===== config.mk =====
export PLATFORM = ihp-sg13g2
export DESIGN_NAME = puf_scan_model_p
export DESIGN_NICKNAME = d
export VERILOG_FILES = /design/src/rtl/puf_pkg.sv /design/src/rtl/puf_shift_reg.sv /design/src/rtl/puf_scan_model_p.sv
export SDC_FILE = /design/constraint.sdc
export NUM_CORES = 1
export LEC_CHECK = 0
export BUFFER_PORTS_ARGS = -buffer_cell sg13g2_buf_2
export CAP_MARGIN = 5
export CORE_ASPECT_RATIO = 1.4
export CORE_MARGIN = 17
export CORE_UTILIZATION = 55
export CTS_CLUSTER_DIAMETER = 60
export DETAILED_ROUTE_END_ITERATION = 8
export GPL_ROUTABILITY_DRIVEN = 0
export PLACE_DENSITY = 0.74
export SETUP_SLACK_MARGIN = 0.5
export SLEW_MARGIN = 20
export SYNTH_ARGS = -nofsm -noshare
export SYNTH_HDL_FRONTEND = slang
export SYNTH_SLANG_ARGS = --single-unit

===== constraint.sdc =====
create_clock -name clk -period 2.5 [get_ports clk]
set_clock_uncertainty 0.05 [all_clocks]
set_input_delay 0.25 -clock clk [delete_from_list [all_inputs] [get_ports clk]]
set_output_delay 0.25 -clock clk [all_outputs]
set_load 0.02 [all_outputs]

===== src/rtl/puf_pkg.sv =====
// Shared types and helpers for the PUF scan-chain model.
// FSM states, response-function encodings and a per-bit response helper.
package puf_pkg;

  typedef enum logic [2:0] {
    IDLE,
    LOAD,
    READY,
    EVAL,
    UNLOAD
  } puf_state_e;

  localparam int PUF_MODE_ORAND = 0;
  localparam int PUF_MODE_XOR   = 1;

  // Returns {up, down} for one bit; b_rot is bit i of rotl1(B), i.e. B[i-1].
  function automatic logic [1:0] resp_bit(
    input int   mode,
    input logic a,
    input logic b,
    input logic b_rot
  );
    logic [1:0] r;
    if (mode == PUF_MODE_XOR)
      r = {a ^ b, ~(a ^ b_rot)};
    else
      r = {a | b, a & b};
    return r;
  endfunction

endpackage


===== src/rtl/puf_shift_reg.sv =====
// Right-shift register with serial input and parallel load.
// Load takes priority over shift; the bit at index 0 leaves first.
module puf_shift_reg #(
  parameter int W = 128
) (
  input  logic         clk,
  input  logic         reset_n,
  input  logic         en,
  input  logic         si,
  input  logic         ld,
  input  logic [W-1:0] d,
  output logic [W-1:0] q
);

  // Whole-word load or single-bit right shift, never both.
  always_ff @(posedge clk or negedge reset_n) begin
    if (!reset_n)
      q <= '0;
    else if (ld)
      q <= d;
    else if (en)
      q <= {si, q[W-1:1]};
  end

endmodule


===== src/rtl/puf_scan_model_p.sv =====
// Cycle-accurate stand-in for the PUF scan-chain interface.
// Serial challenge load, timed evaluation, serial response unload.
module puf_scan_model_p
  import puf_pkg::*;
#(
  parameter int CHAL_W      = 128,
  parameter int EVAL_CYCLES = 4,
  parameter int MODE        = 0,
  parameter int CNT_W       = $clog2(CHAL_W + 1)
) (
  input  logic clk,
  input  logic reset_n,
  input  logic ca_si,
  input  logic cb_si,
  input  logic ph_en,
  input  logic trig,
  input  logic out_en,
  output logic so_up,
  output logic so_not_up,
  output logic so_down,
  output logic so_not_down,
  output logic ca_out,
  output logic cb_out,
  output logic busy,
  output logic chal_full,
  output logic resp_valid,
  output logic err
);

  localparam int EW = $clog2(EVAL_CYCLES) + 1;
  localparam logic [CNT_W-1:0] FULL = CNT_W'(CHAL_W);
  localparam logic [EW-1:0] E_LD = EW'(EVAL_CYCLES - 1);

  puf_state_e state;

  logic trig_q;
  logic trig_rise;
  logic shift_in;
  logic shift_out;
  logic load_resp;
  logic bad;
  logic unload_done;

  logic [CNT_W-1:0] cnt;
  logic [CNT_W-1:0] cnt_nxt;
  logic [CNT_W-1:0] ucnt;
  logic [EW-1:0]    ecnt;

  logic [CHAL_W-1:0] a_q;
  logic [CHAL_W-1:0] b_q;
  logic [CHAL_W-1:0] up_q;
  logic [CHAL_W-1:0] dn_q;
  logic [CHAL_W-1:0] up_d;
  logic [CHAL_W-1:0] dn_d;
  logic              unused_resp;

  assign trig_rise = trig & ~trig_q;

  // Decide which request acts this cycle and which is refused.
  always_comb begin
    shift_in  = 1'b0;
    shift_out = 1'b0;
    load_resp = 1'b0;
    bad       = 1'b0;
    unique case (state)
      IDLE, LOAD: begin
        shift_in = ph_en;
        bad      = trig_rise | out_en;
      end
      READY: begin
        shift_in = ph_en & ~trig_rise;
        bad      = (ph_en & trig_rise) | out_en;
      end
      EVAL: begin
        load_resp = (ecnt == '0);
        bad       = trig_rise | ph_en | out_en;
      end
      UNLOAD: begin
        shift_out = out_en;
        bad       = trig_rise | ph_en;
      end
      default: ;
    endcase
  end

  // Saturating count of challenge bits shifted in.
  always_comb begin
    cnt_nxt = cnt;
    if (shift_in && cnt != FULL)
      cnt_nxt = cnt + 1'b1;
  end

  assign unload_done = shift_out && (ucnt == FULL - 1'b1);

  puf_shift_reg #(.W(CHAL_W)) u_chal_a (
    .clk(clk), .reset_n(reset_n), .en(shift_in), .si(ca_si),
    .ld(1'b0), .d('0), .q(a_q)
  );

  puf_shift_reg #(.W(CHAL_W)) u_chal_b (
    .clk(clk), .reset_n(reset_n), .en(shift_in), .si(cb_si),
    .ld(1'b0), .d('0), .q(b_q)
  );

  for (genvar i = 0; i < CHAL_W; i++) begin : g_resp
    localparam int J = (i == 0) ? CHAL_W - 1 : i - 1;
    assign {up_d[i], dn_d[i]} = resp_bit(MODE, a_q[i], b_q[i], b_q[J]);
  end

  puf_shift_reg #(.W(CHAL_W)) u_resp_up (
    .clk(clk), .reset_n(reset_n), .en(shift_out), .si(1'b0),
    .ld(load_resp), .d(up_d), .q(up_q)
  );

  puf_shift_reg #(.W(CHAL_W)) u_resp_dn (
    .clk(clk), .reset_n(reset_n), .en(shift_out), .si(1'b0),
    .ld(load_resp), .d(dn_d), .q(dn_q)
  );

  assign unused_resp = ^{up_q[CHAL_W-1:1], dn_q[CHAL_W-1:1]};

  assign so_up       = up_q[0];
  assign so_not_up   = ~up_q[0];
  assign so_down     = dn_q[0];
  assign so_not_down = ~dn_q[0];
  assign ca_out      = a_q[0];
  assign cb_out      = b_q[0];

  // Control FSM with registered status flags and error pulse.
  always_ff @(posedge clk or negedge reset_n) begin
    if (!reset_n) begin
      state      <= IDLE;
      trig_q     <= 1'b0;
      cnt        <= '0;
      ucnt       <= '0;
      ecnt       <= '0;
      busy       <= 1'b0;
      chal_full  <= 1'b0;
      resp_valid <= 1'b0;
      err        <= 1'b0;
    end else begin
      trig_q    <= trig;
      err       <= bad;
      cnt       <= unload_done ? '0 : cnt_nxt;
      chal_full <= unload_done ? 1'b0 : (cnt_nxt == FULL);
      unique case (state)
        IDLE: begin
          if (ph_en)
            state <= LOAD;
        end
        LOAD: begin
          if (cnt_nxt == FULL)
            state <= READY;
        end
        READY: begin
          if (trig_rise) begin
            state <= EVAL;
            ecnt  <= E_LD;
            busy  <= 1'b1;
          end
        end
        EVAL: begin
          if (ecnt == '0) begin
            state      <= UNLOAD;
            resp_valid <= 1'b1;
            busy       <= 1'b0;
            ucnt       <= '0;
          end else begin
            ecnt <= ecnt - 1'b1;
          end
        end
        UNLOAD: begin
          if (shift_out)
            ucnt <= ucnt + 1'b1;
          if (unload_done) begin
            state      <= IDLE;
            resp_valid <= 1'b0;
          end
        end
        default: state <= IDLE;
      endcase
    end
  end

endmodule


===== ihp-sg13g2_excerpts/config.mk =====
# From ihp-sg13g2/config.mk (excerpt)
# The design's config.mk overrides what is set with ?=.
export DONT_USE_CELLS += \
sg13g2_lgcp_1 \
sg13g2_sighold \
sg13g2_slgcp_1 \
sg13g2_dfrbp_2
export IO_PLACER_V ?= Metal2
export IO_PLACER_H ?= Metal3
export MIN_ROUTING_LAYER    ?= Metal2
export MAX_ROUTING_LAYER    ?= Metal5

===== ihp-sg13g2_excerpts/tech.lef =====
# From ihp-sg13g2/lef/sg13g2_tech.lef (excerpt)
LAYER Metal1
  TYPE ROUTING ;
  DIRECTION HORIZONTAL ;
  PITCH 0.42 ;
  WIDTH 0.16 ;
END Metal1
LAYER Metal2
  TYPE ROUTING ;
  DIRECTION VERTICAL ;
  PITCH 0.48 ;
  WIDTH 0.20 ;
END Metal2
LAYER Metal3
  TYPE ROUTING ;
  DIRECTION HORIZONTAL ;
  PITCH 0.42 ;
  WIDTH 0.20 ;
END Metal3
LAYER Metal4
  TYPE ROUTING ;
  DIRECTION VERTICAL ;
  PITCH 0.48 ;
  WIDTH 0.20 ;
END Metal4
LAYER Metal5
  TYPE ROUTING ;
  DIRECTION HORIZONTAL ;
  PITCH 0.42 ;
  WIDTH 0.20 ;
END Metal5
# From ihp-sg13g2/lef/sg13g2_stdcell.lef (excerpt)
SITE CoreSite
  CLASS CORE ;
  SIZE 0.48 BY 3.78 ;
END CoreSite

===== ihp-sg13g2_excerpts/setRC.tcl =====
# From ihp-sg13g2/setRC.tcl (excerpt)
# kohm/um and pF/um, for estimates until the routed wires are extracted.
set_layer_rc -layer Metal2 -resistance 2.53519E-03 -capacitance 1.69121E-04
set_layer_rc -layer Metal3 -resistance 1.54329E-03 -capacitance 1.82832E-04
set_layer_rc -layer Metal4 -resistance 6.31424E-04 -capacitance 1.66454E-04
set_layer_rc -layer Metal5 -resistance 6.84051E-04 -capacitance 8.57431E-05
set_wire_rc -signal -resistance 2.07259E-03 -capacitance 1.73072E-04
set_wire_rc -clock -resistance 2.48603E-03 -capacitance 1.44812E-04

===== ihp-sg13g2_excerpts/cells.lib =====
/* Parts of the Liberty data used for synthesis and timing (excerpt, values as in the source).
   Cells: for some kinds of gate, the type with the most total area after synthesis of the first
   run. It also covers part of the worst setup path after synthesis of the first run. Some of that
   path's arcs have their delay table, in full. The other tables are samples, cut to their first
   index points. Everything else is left out. */
/* ihp-sg13g2/lib/sg13g2_stdcell_typ_1p20V_25C.lib */
library (sg13g2_stdcell_typ_1p20V_25C) {
  delay_model : table_lookup;
  capacitive_load_unit (1,pf);
  leakage_power_unit : "1pW";
  time_unit : "1ns";
  voltage_unit : "1V";
  nom_temperature : 25;
  nom_voltage : 1.2;
  operating_conditions (sg13g2_stdcell_typ_1p20V_25C) {
    process : 1;
    temperature : 25;
    voltage : 1.2;
  }
  lu_table_template (TIMING_DELAY_7x7ds1) {
    variable_1 : input_net_transition;
    variable_2 : total_output_net_capacitance;
  }
  power_lut_template (passive_POWER_7x1ds1) {
    variable_1 : input_transition_time;
  }
  cell (sg13g2_buf_4) {
    area : 14.5152;
    pin (X) {
      direction : "output";
      function : "A";
      max_capacitance : 1.2;
      timing () {
        related_pin : "A";
        timing_sense : positive_unate;
        timing_type : combinational;
        cell_rise (TIMING_DELAY_7x7ds1) {
          index_1 ("0.0186, 0.0966, 0.174, 0.3294, 0.6408, 1.263, 2.5074");
          index_2 ("0.001, 0.0936, 0.156, 0.2592, 0.432, 0.72, 1.2");
          values ( \
            "0.0708627, 0.146472, 0.190494, 0.262318, 0.382614, 0.582578, 0.915767", \
            "0.112562, 0.189354, 0.233147, 0.305124, 0.425221, 0.625319, 0.958699", \
            "0.142069, 0.221334, 0.264958, 0.336668, 0.456993, 0.657009, 0.989728", \
            "0.186016, 0.270647, 0.313167, 0.384914, 0.504516, 0.704125, 1.03711", \
            "0.250398, 0.343617, 0.387176, 0.458528, 0.576566, 0.774763, 1.10751", \
            "0.343592, 0.452729, 0.497676, 0.567669, 0.685707, 0.882699, 1.21466", \
            "0.476174, 0.609273, 0.659483, 0.731131, 0.84833, 1.04444, 1.3752" \
          );
        }
      }
    }
    pin (A) {
      direction : "input";
      capacitance : 0.00370215;
    }
  }
  cell (sg13g2_dfrbpq_1) {
    area : 48.9888;
    cell_leakage_power : 510.516;
    pin (Q) {
      direction : "output";
      function : "IQ";
      max_capacitance : 0.3;
    }
    pin (CLK) {
      direction : "input";
      capacitance : 0.00276968;
      internal_power () {
        rise_power (passive_POWER_7x1ds1) {
          index_1 ("0.0186, 0.0966, 0.174");
          values ( \
            "0.0110468, 0.0106605, 0.0106869" \
          );
        }
      }
    }
    pin (D) {
      direction : "input";
      capacitance : 0.00141962;
    }
    pin (RESET_B) {
      direction : "input";
      capacitance : 0.00508666;
    }
    ff (IQ,IQN) {
      clear : "RESET_B'";
      clocked_on : "CLK";
      next_state : "D";
    }
  }
  cell (sg13g2_mux2_1) {
    area : 18.144;
    cell_leakage_power : 246.339;
    pin (X) {
      direction : "output";
      function : "(!S*A0)+(S*A1)";
      max_capacitance : 0.3;
    }
    pin (A0) {
      direction : "input";
      capacitance : 0.00278055;
    }
    pin (A1) {
      direction : "input";
      capacitance : 0.00288461;
    }
    pin (S) {
      direction : "input";
      capacitance : 0.00505031;
    }
  }
  cell (sg13g2_nand3_1) {
    area : 9.072;
    cell_leakage_power : 87.1848;
    pin (Y) {
      direction : "output";
      function : "!(A*B*C)";
      max_capacitance : 0.3;
      timing () {
        related_pin : "C";
        timing_sense : negative_unate;
        timing_type : combinational;
        cell_fall (TIMING_DELAY_7x7ds1) {
          index_1 ("0.0186, 0.0966, 0.174, 0.3294, 0.6408, 1.263, 2.5074");
          index_2 ("0.001, 0.0234, 0.039, 0.0648, 0.108, 0.18, 0.3");
          values ( \
            "0.0571511, 0.192513, 0.285443, 0.439264, 0.696317, 1.12471, 1.839", \
            "0.0828929, 0.223763, 0.317191, 0.471129, 0.728545, 1.15743, 1.87152", \
            "0.099889, 0.250183, 0.344842, 0.499122, 0.756678, 1.18554, 1.8998", \
            "0.123249, 0.295429, 0.395541, 0.55316, 0.811579, 1.24064, 1.95658", \
            "0.153729, 0.37037, 0.482429, 0.65214, 0.919915, 1.35218, 2.06685", \
            "0.191117, 0.4857, 0.621321, 0.817591, 1.11162, 1.56554, 2.29138", \
            "0.248953, 0.650458, 0.832689, 1.07665, 1.42319, 1.93123, 2.70611" \
          );
        }
      }
    }
    pin (A) {
      direction : "input";
      capacitance : 0.00287977;
    }
    pin (B) {
      direction : "input";
      capacitance : 0.00300949;
    }
    pin (C) {
      direction : "input";
      capacitance : 0.00297917;
    }
  }
  cell (sg13g2_nor2_1) {
    area : 7.2576;
    pin (Y) {
      direction : "output";
      function : "!(A+B)";
      max_capacitance : 0.3;
      timing () {
        related_pin : "B";
        timing_sense : negative_unate;
        timing_type : combinational;
        cell_fall (TIMING_DELAY_7x7ds1) {
          index_1 ("0.0186, 0.0966, 0.174, 0.3294, 0.6408, 1.263, 2.5074");
          index_2 ("0.001, 0.0234, 0.039, 0.0648, 0.108, 0.18, 0.3");
          values ( \
            "0.0219387, 0.0737406, 0.108211, 0.165142, 0.260506, 0.419373, 0.68405", \
            "0.0431965, 0.119781, 0.157191, 0.215366, 0.310773, 0.469518, 0.734276", \
            "0.0545436, 0.154157, 0.198188, 0.261703, 0.359724, 0.518755, 0.783124", \
            "0.0688692, 0.205559, 0.262306, 0.339533, 0.449556, 0.615191, 0.880689", \
            "0.0873237, 0.280785, 0.358076, 0.459941, 0.597672, 0.790102, 1.0737", \
            "0.10902, 0.384406, 0.495475, 0.63532, 0.822689, 1.06863, 1.40788", \
            "0.131103, 0.515321, 0.67762, 0.882984, 1.14255, 1.48329, 1.92656" \
          );
        }
      }
    }
    pin (A) {
      direction : "input";
      capacitance : 0.00304068;
    }
    pin (B) {
      direction : "input";
      capacitance : 0.00291906;
    }
  }
}

# Word level (Yosys, flattened, before mapping)
# Index checks and enable logic that the tools add are counted.
# W data, S select, Z words.
# totals
reg_bits	539
input_bits	7
out_inout_bits	10
wordCells	338
# classes
n_addsub	3
eq_ne	14
muxes	28
bitwise_logic	267
n_reduce_logical	13
# op_table
op	count
$mux W128	4
$or A1 B1 Y1	132
$and A1 B1 Y1	131
$mux W8	4
$mux W3	6
$add A8 B1 Y8 const B	2
$pmux W8 S2	1
$pmux W3 S5	1
$ne A2 B2 Y1 const B	7
$reduce_and A3 Y1	4
$eq A8 B7 Y1 const B	1
$eq A8 B8 Y1 const B	1
$ne A8 B8 Y1 const B	1
$mux W1	7
$eq A3 B2 Y1 const B	2
$logic_not A3 Y1	2
$pmux W1 S2	3
$pmux W3 S2	1
$reduce_bool A2 Y1	3
$reduce_and A5 Y1	1
$not A1 Y1	4
$pmux W1 S4	1
$eq A3 B1 Y1 const B	1
$eq A3 B3 Y1 const B	1
other kinds (3)	4

# Depth between registers and ports, before layout
# Gate-level depths: netlist of the first run.
# depth
ltp_word	10
depth_mapped	10
mapped_depth_nobuf	5

# Modules after synthesis
# A second synthesis of the first run with hierarchy kept.
# hier_totals
hier_cells	2089
hier_area_um2	52399.7
# by_module_without_submodules
module	instances	cells_per_inst	area_per_inst_um2	seq_area_each_um2
puf_shift_reg	4	414	11826.3	6270.6
puf_scan_model_p	1	433	5094.7	1322.7

# Worst setup path before layout of the first run
# OpenSTA, ideal clock, no wires.
# synth_path
path_type	reg-to-reg
startpoint	register ecnt[1]
endpoint	register u_resp_dn.q[102]
arrival_ps	990
setup_slack_ps	1335
path_stages_with_launch	11
path_buffers	5
period_less_slack_ps	1165
cell_sequence	dfrbpq_1 > nor3_2 > buf_4 > and3_2 > buf_8 > nor2_1 > buf_4 > buf_16 > buf_8 > nand2_1 > nand3_1
# synth_via
elab_chain_len	3
# synth_rtl
element	line_no	text
from (decl)	puf_scan_model_p.sv:47	logic [EW-1:0] ecnt;
from (signal assigned)	puf_scan_model_p.sv:169	ecnt <= ecnt - 1'b1;
$logic_not A3 Y1 *	puf_scan_model_p.sv:75	load_resp = (ecnt == '0);
$mux W1 *	puf_scan_model_p.sv:65	unique case (state)
$mux W128 / $reduce_bool A2 Y1 (equally long branches)	--	
to (signal assigned)	puf_shift_reg.sv:22	q <= {si, q[W-1:1]};
to (decl)	puf_shift_reg.sv:12	output logic [W-1:0] q
# Every way passes the cells marked *; elsewhere a longest branch is shown, timed or not.
# A chain may end at the register's enable or synchronous reset.

# Final worst setup path of the first run
# layout_path
startpoint	input port trig
endpoint	register u_chal_b.q[77]
# layout_via
elab_chain_len	4
# layout_rtl
element	line_no	text
from (decl)	puf_scan_model_p.sv:16	input logic trig,
$and A1 B1 Y1	puf_scan_model_p.sv:57	assign trig_rise = trig & ~trig_q;
$not A1 Y1	puf_scan_model_p.sv:71	shift_in = ph_en & ~trig_rise;
$and A1 B1 Y1	puf_scan_model_p.sv:71	
$pmux W1 S2	puf_scan_model_p.sv:65	
to (signal assigned)	puf_shift_reg.sv:22	
to (decl)	puf_shift_reg.sv:12	
# No other way between the ends.

# The excerpt's cells in the synthesized netlist of the first run
# synth_cells_by_type
cell_type	count	area_um2
dfrbpq_1	539	26405.0
mux2_1	261	4735.6
nand3_1	262	2376.9
buf_4	52	754.8
nor2_1	19	137.9
other types (27)	959	8984.8
total	2092	43394.9

# Worst setup path after synthesis of the first run, arc by arc
# OpenSTA, ideal clock, no wires.
# synth_launch
path_type	reg-to-reg
launch_clock_arrival_ns	0.0000
# synth_path_arcs
cell_type	pins	edges	input_slew_ns	fanout	load_cap_pF	arc_delay_ns
dfrbpq_1	CLK -> Q	rise -> fall	0.0000	4	0.0147	0.1788
nor3_2	B -> Y	fall -> rise	0.0537	1	0.0039	0.0886
buf_4	A -> X	rise -> rise	0.0658	7	0.0207	0.1123
and3_2	C -> X	rise -> rise	0.0395	1	0.0087	0.1480
buf_8	A -> X	rise -> rise	0.0451	7	0.0250	0.0782
nor2_1	B -> Y	rise -> fall	0.0271	1	0.0036	0.0305
buf_4	A -> X	fall -> fall	0.0234	7	0.0380	0.0904
buf_16	A -> X	fall -> fall	0.0434	10	0.0683	0.0870
buf_8	A -> X	fall -> fall	0.0294	10	0.0286	0.0779
nand2_1	B -> Y	fall -> rise	0.0266	1	0.0031	0.0353
nand3_1	C -> Y	rise -> fall	0.0276	1	0.0014	0.0627
# synth_capture
arrival_ns	0.9897
required_ns	2.3251
setup_slack_ns	1.3354

==> run metrics, run 1 <==
final slew viol count 0; Final setup viols 0; top-count cell post-synth dfrbpq_1; wire length per cell around 27 um; Die H 366 um; Yosys Warn Count 1; failing checks max-fanout violations; DR iter-0 viols 852; Worst path slowest cell dlygate4sd3_1; vias in the first global route 16298; Max H-tree Level 4; sequential-to-total area share from yosys stat between 60% and 70%; Worst path most repeated cell buf_1; slowest stage delay, CP 0.35 ns; Die ar. just under 100000 um^2; Buf+Inv Stages, Crit Path 6; total negative setup slack 0 ns; initial antenna violation count 0; Inserted Clock Buffers 85; Core Region between 70000 and 80000 um^2; DRC 0; first-pass GRT wire length 106 mm; reg-to-reg endpoint u_chal_b.q[77]; Horiz. Die Dim around 270 um; Total Power approximately 27 mW; row cnt 87; Syn Area/Cell 20.7 um^2; port bufs 16; Yosys top cell area share 60.8%; hold path start cb_si; final hold slack about 0.074 ns; FMAX 548 MHz; Min Clock Period, post-route between 1.5 and 2 ns; all-layer global routing usage 8.49%; Synth Net Count approximately 2100; area occupied by multi-input gates 14600 um^2; Root Buffer buf_16; Detail Placement HPWL roughly 45 mm; synthesized flop and latch total 539; pin count of the biggest net entering global routing 17; area leader, netlist dfrbpq_1; vias per cell 6.67; Syn Std Cell Area 43400 um^2; io pins 17; tap cell count 0; Clock Sinks 539; placed cell count 2251; non-filler instance count after layout 2350; CP required 2.65 ns; CTS tree built; CTS Buffer Depth 3; crit end category flip-flop; drt first pass iters 7; Finished Cell Area 47900 um^2; P_leak 2250 nW; critical-path cell list dlygate4sd3_1, buf_2, nand3b_1, nand3_1, buf_4, buf_1, buf_1, buf_1, mux2_1; Antenna Nets Post-Route 0; number of max-fanout violations in the final report 1; Skew-Pair Late Insertion Delay 0.32 ns; worst slew pin tran 0.413 ns; top post-synthesis cells by area dfrbpq_1, mux2_1, nand3_1; Post-synth top cells dfrbpq_1, nand2_1, nand3_1; Storage cell area 26400 um^2; hold path depth 2; Worst setup SP type primary input; max-cap violations 0; initial core utilization 55.8%; top_reg_cell synth dfrbpq_1; maximum VDD drop 8.26 mV; Via Count 15681; Max FO, Critical Path 8; ratio of cells with drive above 1 in the final layout 6.43%; Critical R2R Launch state[1]; Min-Delay Endpoint u_chal_b.q[127]; Arrival @ worst endpoint roughly 2 ns; diode count 0; total congestion overflow 0; Post-Route WL 63.9 mm; post-synthesis cell type count 32; Final Hold Viols 0; period utilisation layout around 73%; Worst R2R Path Depth 7; placed cell area 43500 um^2; HP Class primary input to flip-flop; Syn-to-layout area delta 10.5%; RSZ-0062 raised after global routing no; reg-to-reg slack, setup 0.72 ns; fill count 3567; outcome finished with violations; final net count about 2300; synthesized instance count 2092; worst setup path class primary input to flip-flop; max_slew headroom 83.5%; Top delay family on crit path buffers and inverters; Clock Pin Slew Worst Setup and Hold Paths 0.02 ns; Pwr Density around 570 nW/um^2
==> how the worst max path moves through the flow <==
stage | cells past startpoint | to | startpoint | slack [ns]
floorplan | 10 | u_resp_dn.q[102] | ecnt[1] | 1.34
global placement | 8 | u_chal_a.q[31] | trig | 0.77
detailed placement | 8 | u_chal_a.q[32] | trig | 0.71
CTS | 9 | u_resp_dn.q[14] | state[2] | 0.66
global route | 8 | u_resp_up.q[55] | state[2] | 0.56
finish | 9 | u_chal_b.q[77] | trig | 0.68
==> layout make-up <==
type	instances	share of cell area, %
flip-flops and latches	539	55.1
inverters	8	0.0908
clock buffers	98	9.27
multi-input cells	1391	30.5
repair buffers	314	5.08
==> cells by family after synthesis <==
logic type	after synthesis	share of synthesized area [%]
AO/OA/AOI/OAI	285	6.01
multiplexers	261	10.9
XOR/XNOR	9	0.301
flip-flops	539	60.8
AND/OR/NAND/NOR	836	16.4
buffers and inverters	162	5.50
==> worst reg2reg max path, stage by stage, from the launching register on <==
cell      delay (ns)
dfrbpq_1        0.27
nand3b_1        0.20
nand3_1         0.14
buf_4           0.16
buf_1           0.25
buf_1           0.19
buf_1           0.21
mux2_1          0.21
==> layer usage <==
metal	up-vias	track usage [%]	wire length, um
Metal5	-	0	0
Metal4	0	0.0515	1150
Metal3	192	11.3	23700
Metal2	7246	23.9	39100
Metal1	8243	-	-
==> power breakdown <==
part,internal [mW],total [mW],switching [mW]
logic,1.86,3.51,1.66
registers,14.8,15.6,0.858
clock network,5.68,8.26,2.58
total,22.3,27.4,5.09
==> per-stage QoR <==
stage                     utilization, %  worst slack, ns
after global routing                61.6            0.555
final                               61.6            0.677
after detailed placement            55.9            0.711
after CTS                           61.6            0.655
after global placement              55.9            0.768
after floorplan                        -             1.34
==> cells in the final DEF (no fill, tap or decap), types with 3 or more instances in the layout <==
cell type,Yosys,layout
and3_1,3,3
nor2b_1,3,3
buf_8,44,4
nand3_1,262,262
nand2b_1,128,128
buf_1,7,267
dfrbpq_1,539,539
nor4_1,3,3
and4_1,4,4
buf_16,1,98
o21ai_1,141,141
buf_2,50,41
a21oi_1,138,138
inv_1,8,8
nor3_1,128,128
mux2_1,261,261
nand2_1,273,273
xor2_1,7,7
nand4_1,3,3
nor2_1,19,18
==> state kept, by name (all words and copies together), names as in the netlist <==
signal       count
busy             1
chal_full        1
cnt              8
ecnt             3
err              1
resp_valid       1
state            3
trig_q           1
u_chal_a.q     128
u_chal_b.q     128
u_resp_dn.q    128
u_resp_up.q    128
ucnt             8
==> repair_timing <==
item	4_1_cts	5_1_grt
endpoints found under the setup margin	0	1
setup buffers	0	0
hold buffers	1	0
hold endpoints to repair	1	0
resized for setup	0	1
No activity file was read; power rests on OpenSTA's default activity.
==> run 2: changes to the inputs <==
Clock period 2.5 ns to 1.7 ns, I/O delays scaled along.
==> run 2 against run 1 <==
The flow still finishes with violations (max-fanout violations). Sequential share of layout area shrank 4.7 points. Utilization increased by 5.8 points. Total power up 52%. Largest cell class unchanged. Clock power is 48% higher. Sequential power increased by 48%. Count of clock-buffer cells in the layout unchanged. Worst hold slack gained 0.014 ns.
==> run metrics, run 2 (synthesis gave the netlist of run 1 again) <==
outcome finished with violations; failing checks max-fanout violations; CP required 1.83 ns (-0.82 ns); Metal2 WL 43.3 mm (+11%); Buf+Inv Stages, Crit Path 4 (-2); diode count 0 (unchanged); total congestion overflow 0 (unchanged); all-layer global routing usage 8.84% (+0.36 points); uppermost routed layer Metal4; wire length on Metal4 2.01 mm (+74%); Max FO, Critical Path 8 (unchanged); pin count of the biggest net entering global routing 17 (unchanged); max-cap violations 0 (unchanged); Final Hold Viols 0 (unchanged); Core Region 77800 um^2 (unchanged); Finished Cell Area 52500 um^2 (+9.5%); CTS tree built; HP Class primary input to flip-flop; Antenna Nets Post-Route 0 (unchanged); critical-path cell list nor2_2, nand3_1, buf_4, buf_16, buf_16, buf_16, o21ai_1, a21oi_1; vias per cell 6.77 (+1.4%); Worst path slowest cell dfrbpq_2; total negative setup slack 0 ns (unchanged); Min Clock Period, post-route 1.28 ns; tap cell count 0 (unchanged); Metal3 WL post-DR 25.7 mm (+8.7%); Worst path most repeated cell buf_16; Post-Route WL 71.1 mm (+11%); number of max-fanout violations in the final report 1 (unchanged); commonest non-fill, non-tap cell in the layout dfrbpq_1; DRC 0 (unchanged); Top delay family on crit path buffers and inverters; Skew-Pair Late Insertion Delay 0.33 ns (about the same); placed cell area 44100 um^2 (+1.4%); worst slew pin tran 0.326 ns (-0.0867 ns); wire length per cell 29.1 um (+7.1%); Horiz. Die Dim 271 um (unchanged); ratio of cells with drive above 1 in the final layout 17.0% (+11 points); initial antenna violation count 0 (unchanged); final slew viol count 0 (unchanged); final hold slack 0.0883 ns (+0.0142 ns); Pwr Density 796 nW/um^2 (+39%); Root Buffer buf_16; commonest cells after routing, fill and taps aside dfrbpq_1, nand2_1, nand3_1; row cnt 87 (unchanged); crit end category flip-flop; Die ar. 99400 um^2 (unchanged); max_slew headroom 87.0% (+3.5 points); FMAX slightly below 800 MHz; Clock Pin Slew Worst Setup and Hold Paths 0.02 ns (about the same); Clock Sinks 539 (unchanged); final worst slack 0.416 ns (-0.261 ns); Worst setup SP type flip-flop; maximum VDD drop 14.8 mV (+79%); dpl ws 0.109 ns (-0.602 ns); RSZ-0062 raised after global routing yes; first-pass GRT wire length 110 mm (+3.5%); Die H 366 um (unchanged); vias in the first global route 16509 (+1.3%); Final setup viols 0 (unchanged); Inserted Clock Buffers 85 (unchanged); slowest stage delay, CP 0.22 ns (-0.13 ns); Detail Placement HPWL 46.0 mm (+2.2%); Syn-to-layout area delta 21.0%; Arrival @ worst endpoint 1.41 ns (-0.56 ns); port bufs 16 (unchanged); Max H-tree Level 4 (unchanged); CTS Buffer Depth 3 (unchanged); initial core utilization 55.8% (unchanged); drt first pass iters 5 (-2); final net count 2434 (+3.8%); io pins 17 (unchanged); Via Count 16494 (+5.2%); period utilisation layout about 76%; DR iter-0 viols 916 (+7.5%); worst setup path class flip-flop to flip-flop; P_leak 2120 nW (-6.1%)
run 2: changes by cell type in the layout (fill, tap and decap cells not counted), moves of 8 or more:
cell	delta
buf_8	+67
buf_1	-106
nor3_1	-52
buf_4	+53
buf_2	+21
dfrbpq_2	+8
nor3_2	+52
dfrbpq_1	-8
buf_16	+51
run 2: where the power goes:
group	internal, mW	total (mW)	switching, mW
Clock	8.36	12.2	3.83
Combinational	3.70	6.44	2.74
Sequential	21.7	23.1	1.39
Total	33.8	41.8	7.97
run 2: cell type report:
type / count / area, um^2
Clock buffer: 98 / 4450
Fill cell: 3112 / 25300
Inverter: 8 / 43.5
Multi-Input combinational cell: 1391 / 15000
Sequential cell: 539 / 26400
Timing Repair Buffer: 402 / 6550
run 2: timing repair:
action	in CTS	in global routing
hold buffers	3	0
pin swaps	21	109
endpoints found under the setup margin	505	330
gates resized for setup	258	237
setup buffers	15	30
endpoints found under the hold margin	3	0
run 2: routing by layer:
layer	global-route usage, %	vias to the layer above
Metal3	11.7	321
Metal5	0	-
Metal2	25.0	7735
Metal4	0	0
Metal1	-	8438
run 2: final timing paths:
check	startpoint	endpoint	slack [ns]	depth (start not counted)
hold reg to reg	u_resp_dn.q[88]	u_resp_dn.q[87]	0.24	2
min in group asynchronous	reset_n	u_chal_b.q[35]	0.14	1
hold / removal	out_en	err	0.09	3
max in group asynchronous	reset_n	u_chal_b.q[93]	0.80	4
setup / recovery	state[1]	u_resp_up.q[105]	0.42	8
setup reg to reg	state[1]	u_resp_up.q[105]	0.42	8
run 2: tightest hold or removal path, stage by stage:
cell      delay (ns)
buf_2           0.08
a221oi_1        0.09
o21ai_1         0.08
run 2: metrics by stage:
step / std cells / utilization (%) / total power, mW
4_1_cts: 2408 / 64.2 / 41.0
5_1_grt: 2438 / 67.4 / 43.1
6_report: 2438 / 67.4 / 41.8
3_5_place_dp: 2292 / 56.6 / 28.4
2_1_floorplan: 2092 / - / 27.3
3_3_place_gp: 2291 / 56.6 / 28.1
==> run 3: changes to the inputs <==
Settings changed: PLACE_DENSITY 0.74 to 0.77.
Clock period 1.7 ns to 1.1 ns, I/O delays scaled along.
==> run 3 against run 2 <==
The run ends with max-fanout violations, negative setup slack unresolved. Non-clock buffer count rose by 116. Sequential share of layout area shrank 5.1 points. Combinational power rose by 120%. Maximum frequency is 8.5% lower. Clock power increased by 58%. Final cell count is 4.8% higher. Flip-flop and latch count is the same. Largest power group unchanged. Highest routed layer is now Metal5.
==> run metrics, run 3 (synthesis gave the netlist of run 1 again) <==
DRC 0 (unchanged); Final Hold Viols 0 (unchanged); worst setup path class flip-flop to flip-flop; all-layer global routing usage 10.2% (+1.3 points); Top delay family on crit path buffers and inverters; vias in the first global route 17449 (+5.7%); reg-to-reg endpoint u_resp_up.q[24]; Critical R2R Launch state[1]; Min Clock Period, post-route 1.40 ns (+0.119 ns); HP Class primary input to asynchronous set/reset pin; maximum VDD drop 22.6 mV (+53%); failing checks max-fanout violations, negative setup slack; tap cell count 0 (unchanged); P_leak 1960 nW (-7.4%); Finished Cell Area 58400 um^2 (+11%); area occupied by multi-input gates 15900 um^2 (+6.1%); crit path capture u_resp_up.q[24]; CTS tree built; Max H-tree Level 4 (unchanged); final slew viol count 0 (unchanged); max_slew headroom 87.5% (+0.50 points); FMAX 712 MHz (-8.5%); Clock Sinks 539 (unchanged); Core Region 77800 um^2 (unchanged); Total Power 70.0 mW (+68%); Detail Placement HPWL 48.9 mm (+6.3%); Antenna Nets Post-Route 0 (unchanged); max-cap violations 0 (unchanged); ratio of cells with drive above 1 in the final layout 28.0% (+11 points); vias per cell 7.66 (+13%); final hold slack 0.0736 ns (-0.0147 ns); first-pass GRT wire length 123 mm (+12%); crit end category flip-flop; total congestion overflow 0 (unchanged); Syn-to-layout area delta 34.6%; Inserted Clock Buffers 86 (+1.2%); Worst setup SP type flip-flop; RSZ-0062 raised after global routing yes; Buf+Inv Stages, Crit Path 5 (+1); Worst path slowest cell dfrbpq_2; Via Count 19591 (+19%); reg-to-reg slack, setup -0.30 ns (-0.72 ns); Clock Pin Slew Worst Setup and Hold Paths 0.03 ns (about the same); number of max-fanout violations in the final report 1 (unchanged); worst slew pin tran 0.314 ns (-0.0126 ns); initial antenna violation count 0 (unchanged); diode count 0 (unchanged); Horiz. Die Dim 271 um (unchanged); final net count 2551 (+4.8%); commonest cells after routing, fill and taps aside dfrbpq_1, nand3_1, mux2_1; placed cell area 47400 um^2 (+7.5%); pin count of the biggest net entering global routing 17 (unchanged); Worst R2R Path Depth 10 (+2); slowest stage delay, CP 0.20 ns (-0.02 ns); Worst path most repeated cell buf_16; CTS Buffer Depth 3 (unchanged); Storage cell area 26400 um^2 (about the same); Die H 366 um (unchanged); period utilisation layout 128% (+52 points); Die ar. 99400 um^2 (unchanged); DR iter-0 viols 1803 (+97%); io pins 17 (unchanged); fill count 2377 (-24%); wire length per cell 39.9 um (+37%); Pwr Density 1200 nW/um^2 (+51%); final worst slack -0.304 ns (-0.719 ns); row cnt 87 (unchanged); Post-Route WL 102 mm (+44%); Root Buffer buf_16; critical-path cell list nor2_2, nand3_1, buf_8, buf_16, buf_16, buf_16, buf_1, nand2b_1, o21ai_1, a21oi_1; dpl ws -0.529 ns (-0.639 ns); Final setup viols 535 (+535); CP required 1.25 ns (-0.58 ns); Skew-Pair Late Insertion Delay 0.33 ns (about the same); Max FO, Critical Path 7 (-1); outcome finished with violations; Worst Setup SP state[1]; port bufs 16 (unchanged); drt first pass iters 5 (unchanged); Arrival @ worst endpoint 1.56 ns (+0.15 ns); Crit path depth 10 (+2); commonest non-fill, non-tap cell in the layout dfrbpq_1; initial core utilization 55.8% (unchanged)
run 3: changes by cell type in the layout (fill, tap and decap cells not counted), moves of 10 or more:
cell,delta
a21oi_1,-24
nand2_2,+83
nand2_1,-83
buf_2,+25
buf_16,+102
buf_1,-10
nor3_2,+63
nor3_1,-63
buf_4,-26
buf_8,+25
a21oi_2,+24
run 3: worst min-delay path by stage:
| stage | cells after the start | startpoint | end | slack [ns] |
|---|---|---|---|---|
| after floorplan | 0 | trig | trig_q | 0.09 |
| after global placement | 2 | u_resp_dn.q[127] | u_resp_dn.q[127] | 0.23 |
| after detailed placement | 2 | u_resp_dn.q[127] | u_resp_dn.q[127] | 0.23 |
| after CTS | 1 | reset_n | u_chal_b.q[47] | 0.04 |
| after global routing | 4 | out_en | err | 0.04 |
| final | 1 | reset_n | u_chal_b.q[47] | 0.07 |
run 3: metal layers:
metal / routed length [um] / part of all wire, % / GRT usage (%)
Metal2: 58700 / 58 / 29.6
Metal3: 33400 / 33 / 12.4
Metal4: 9760 / 9.6 / 0.613
Metal5: 101 / 0.099 / 0
run 3: final cells by class:
| cell class | count | area share, % |
|---|---|---|
| Sequential cell | 539 | 45.2 |
| Multi-Input combinational cell | 1391 | 27.3 |
| Timing Repair Buffer | 518 | 19.8 |
| Clock buffer | 98 | 7.61 |
| Inverter | 8 | 0.0746 |
| Clock inverter | 2 | 0.0373 |
run 3: worst reg2reg max path, delay by kind of cell (launching register included):
kind	cells	stage delay, ns
buf+inv	5	0.51
simple gates	3	0.33
compound gates	2	0.17
flops	1	0.20
run 3: power by group:
part | total (mW) | switching, mW | internal (mW)
clock | 19.3 | 6.38 | 12.9
sequential | 36.3 | 2.68 | 33.6
combinational | 14.4 | 6.02 | 8.34
run 3: timing repair:
item,4_1_cts,5_1_grt
pin swaps,78,113
cloned,0,0
hold buffers,3,0
setup buffers,35,60
endpoints found under the hold margin,3,0
gates resized for setup,247,277
setup endpoints to repair,670,739
run 3: through the flow:
step | TNS [ns] | utilization (%) | std cells
after detailed placement | -64.54 | 60.9 | 2358
final | -102.35 | 75.1 | 2556
after global routing | -142.50 | 75.1 | 2556
after global placement | -36.99 | 60.8 | 2350
after floorplan | -3.07 | - | 2092
after CTS | -58.61 | 70.2 | 2496
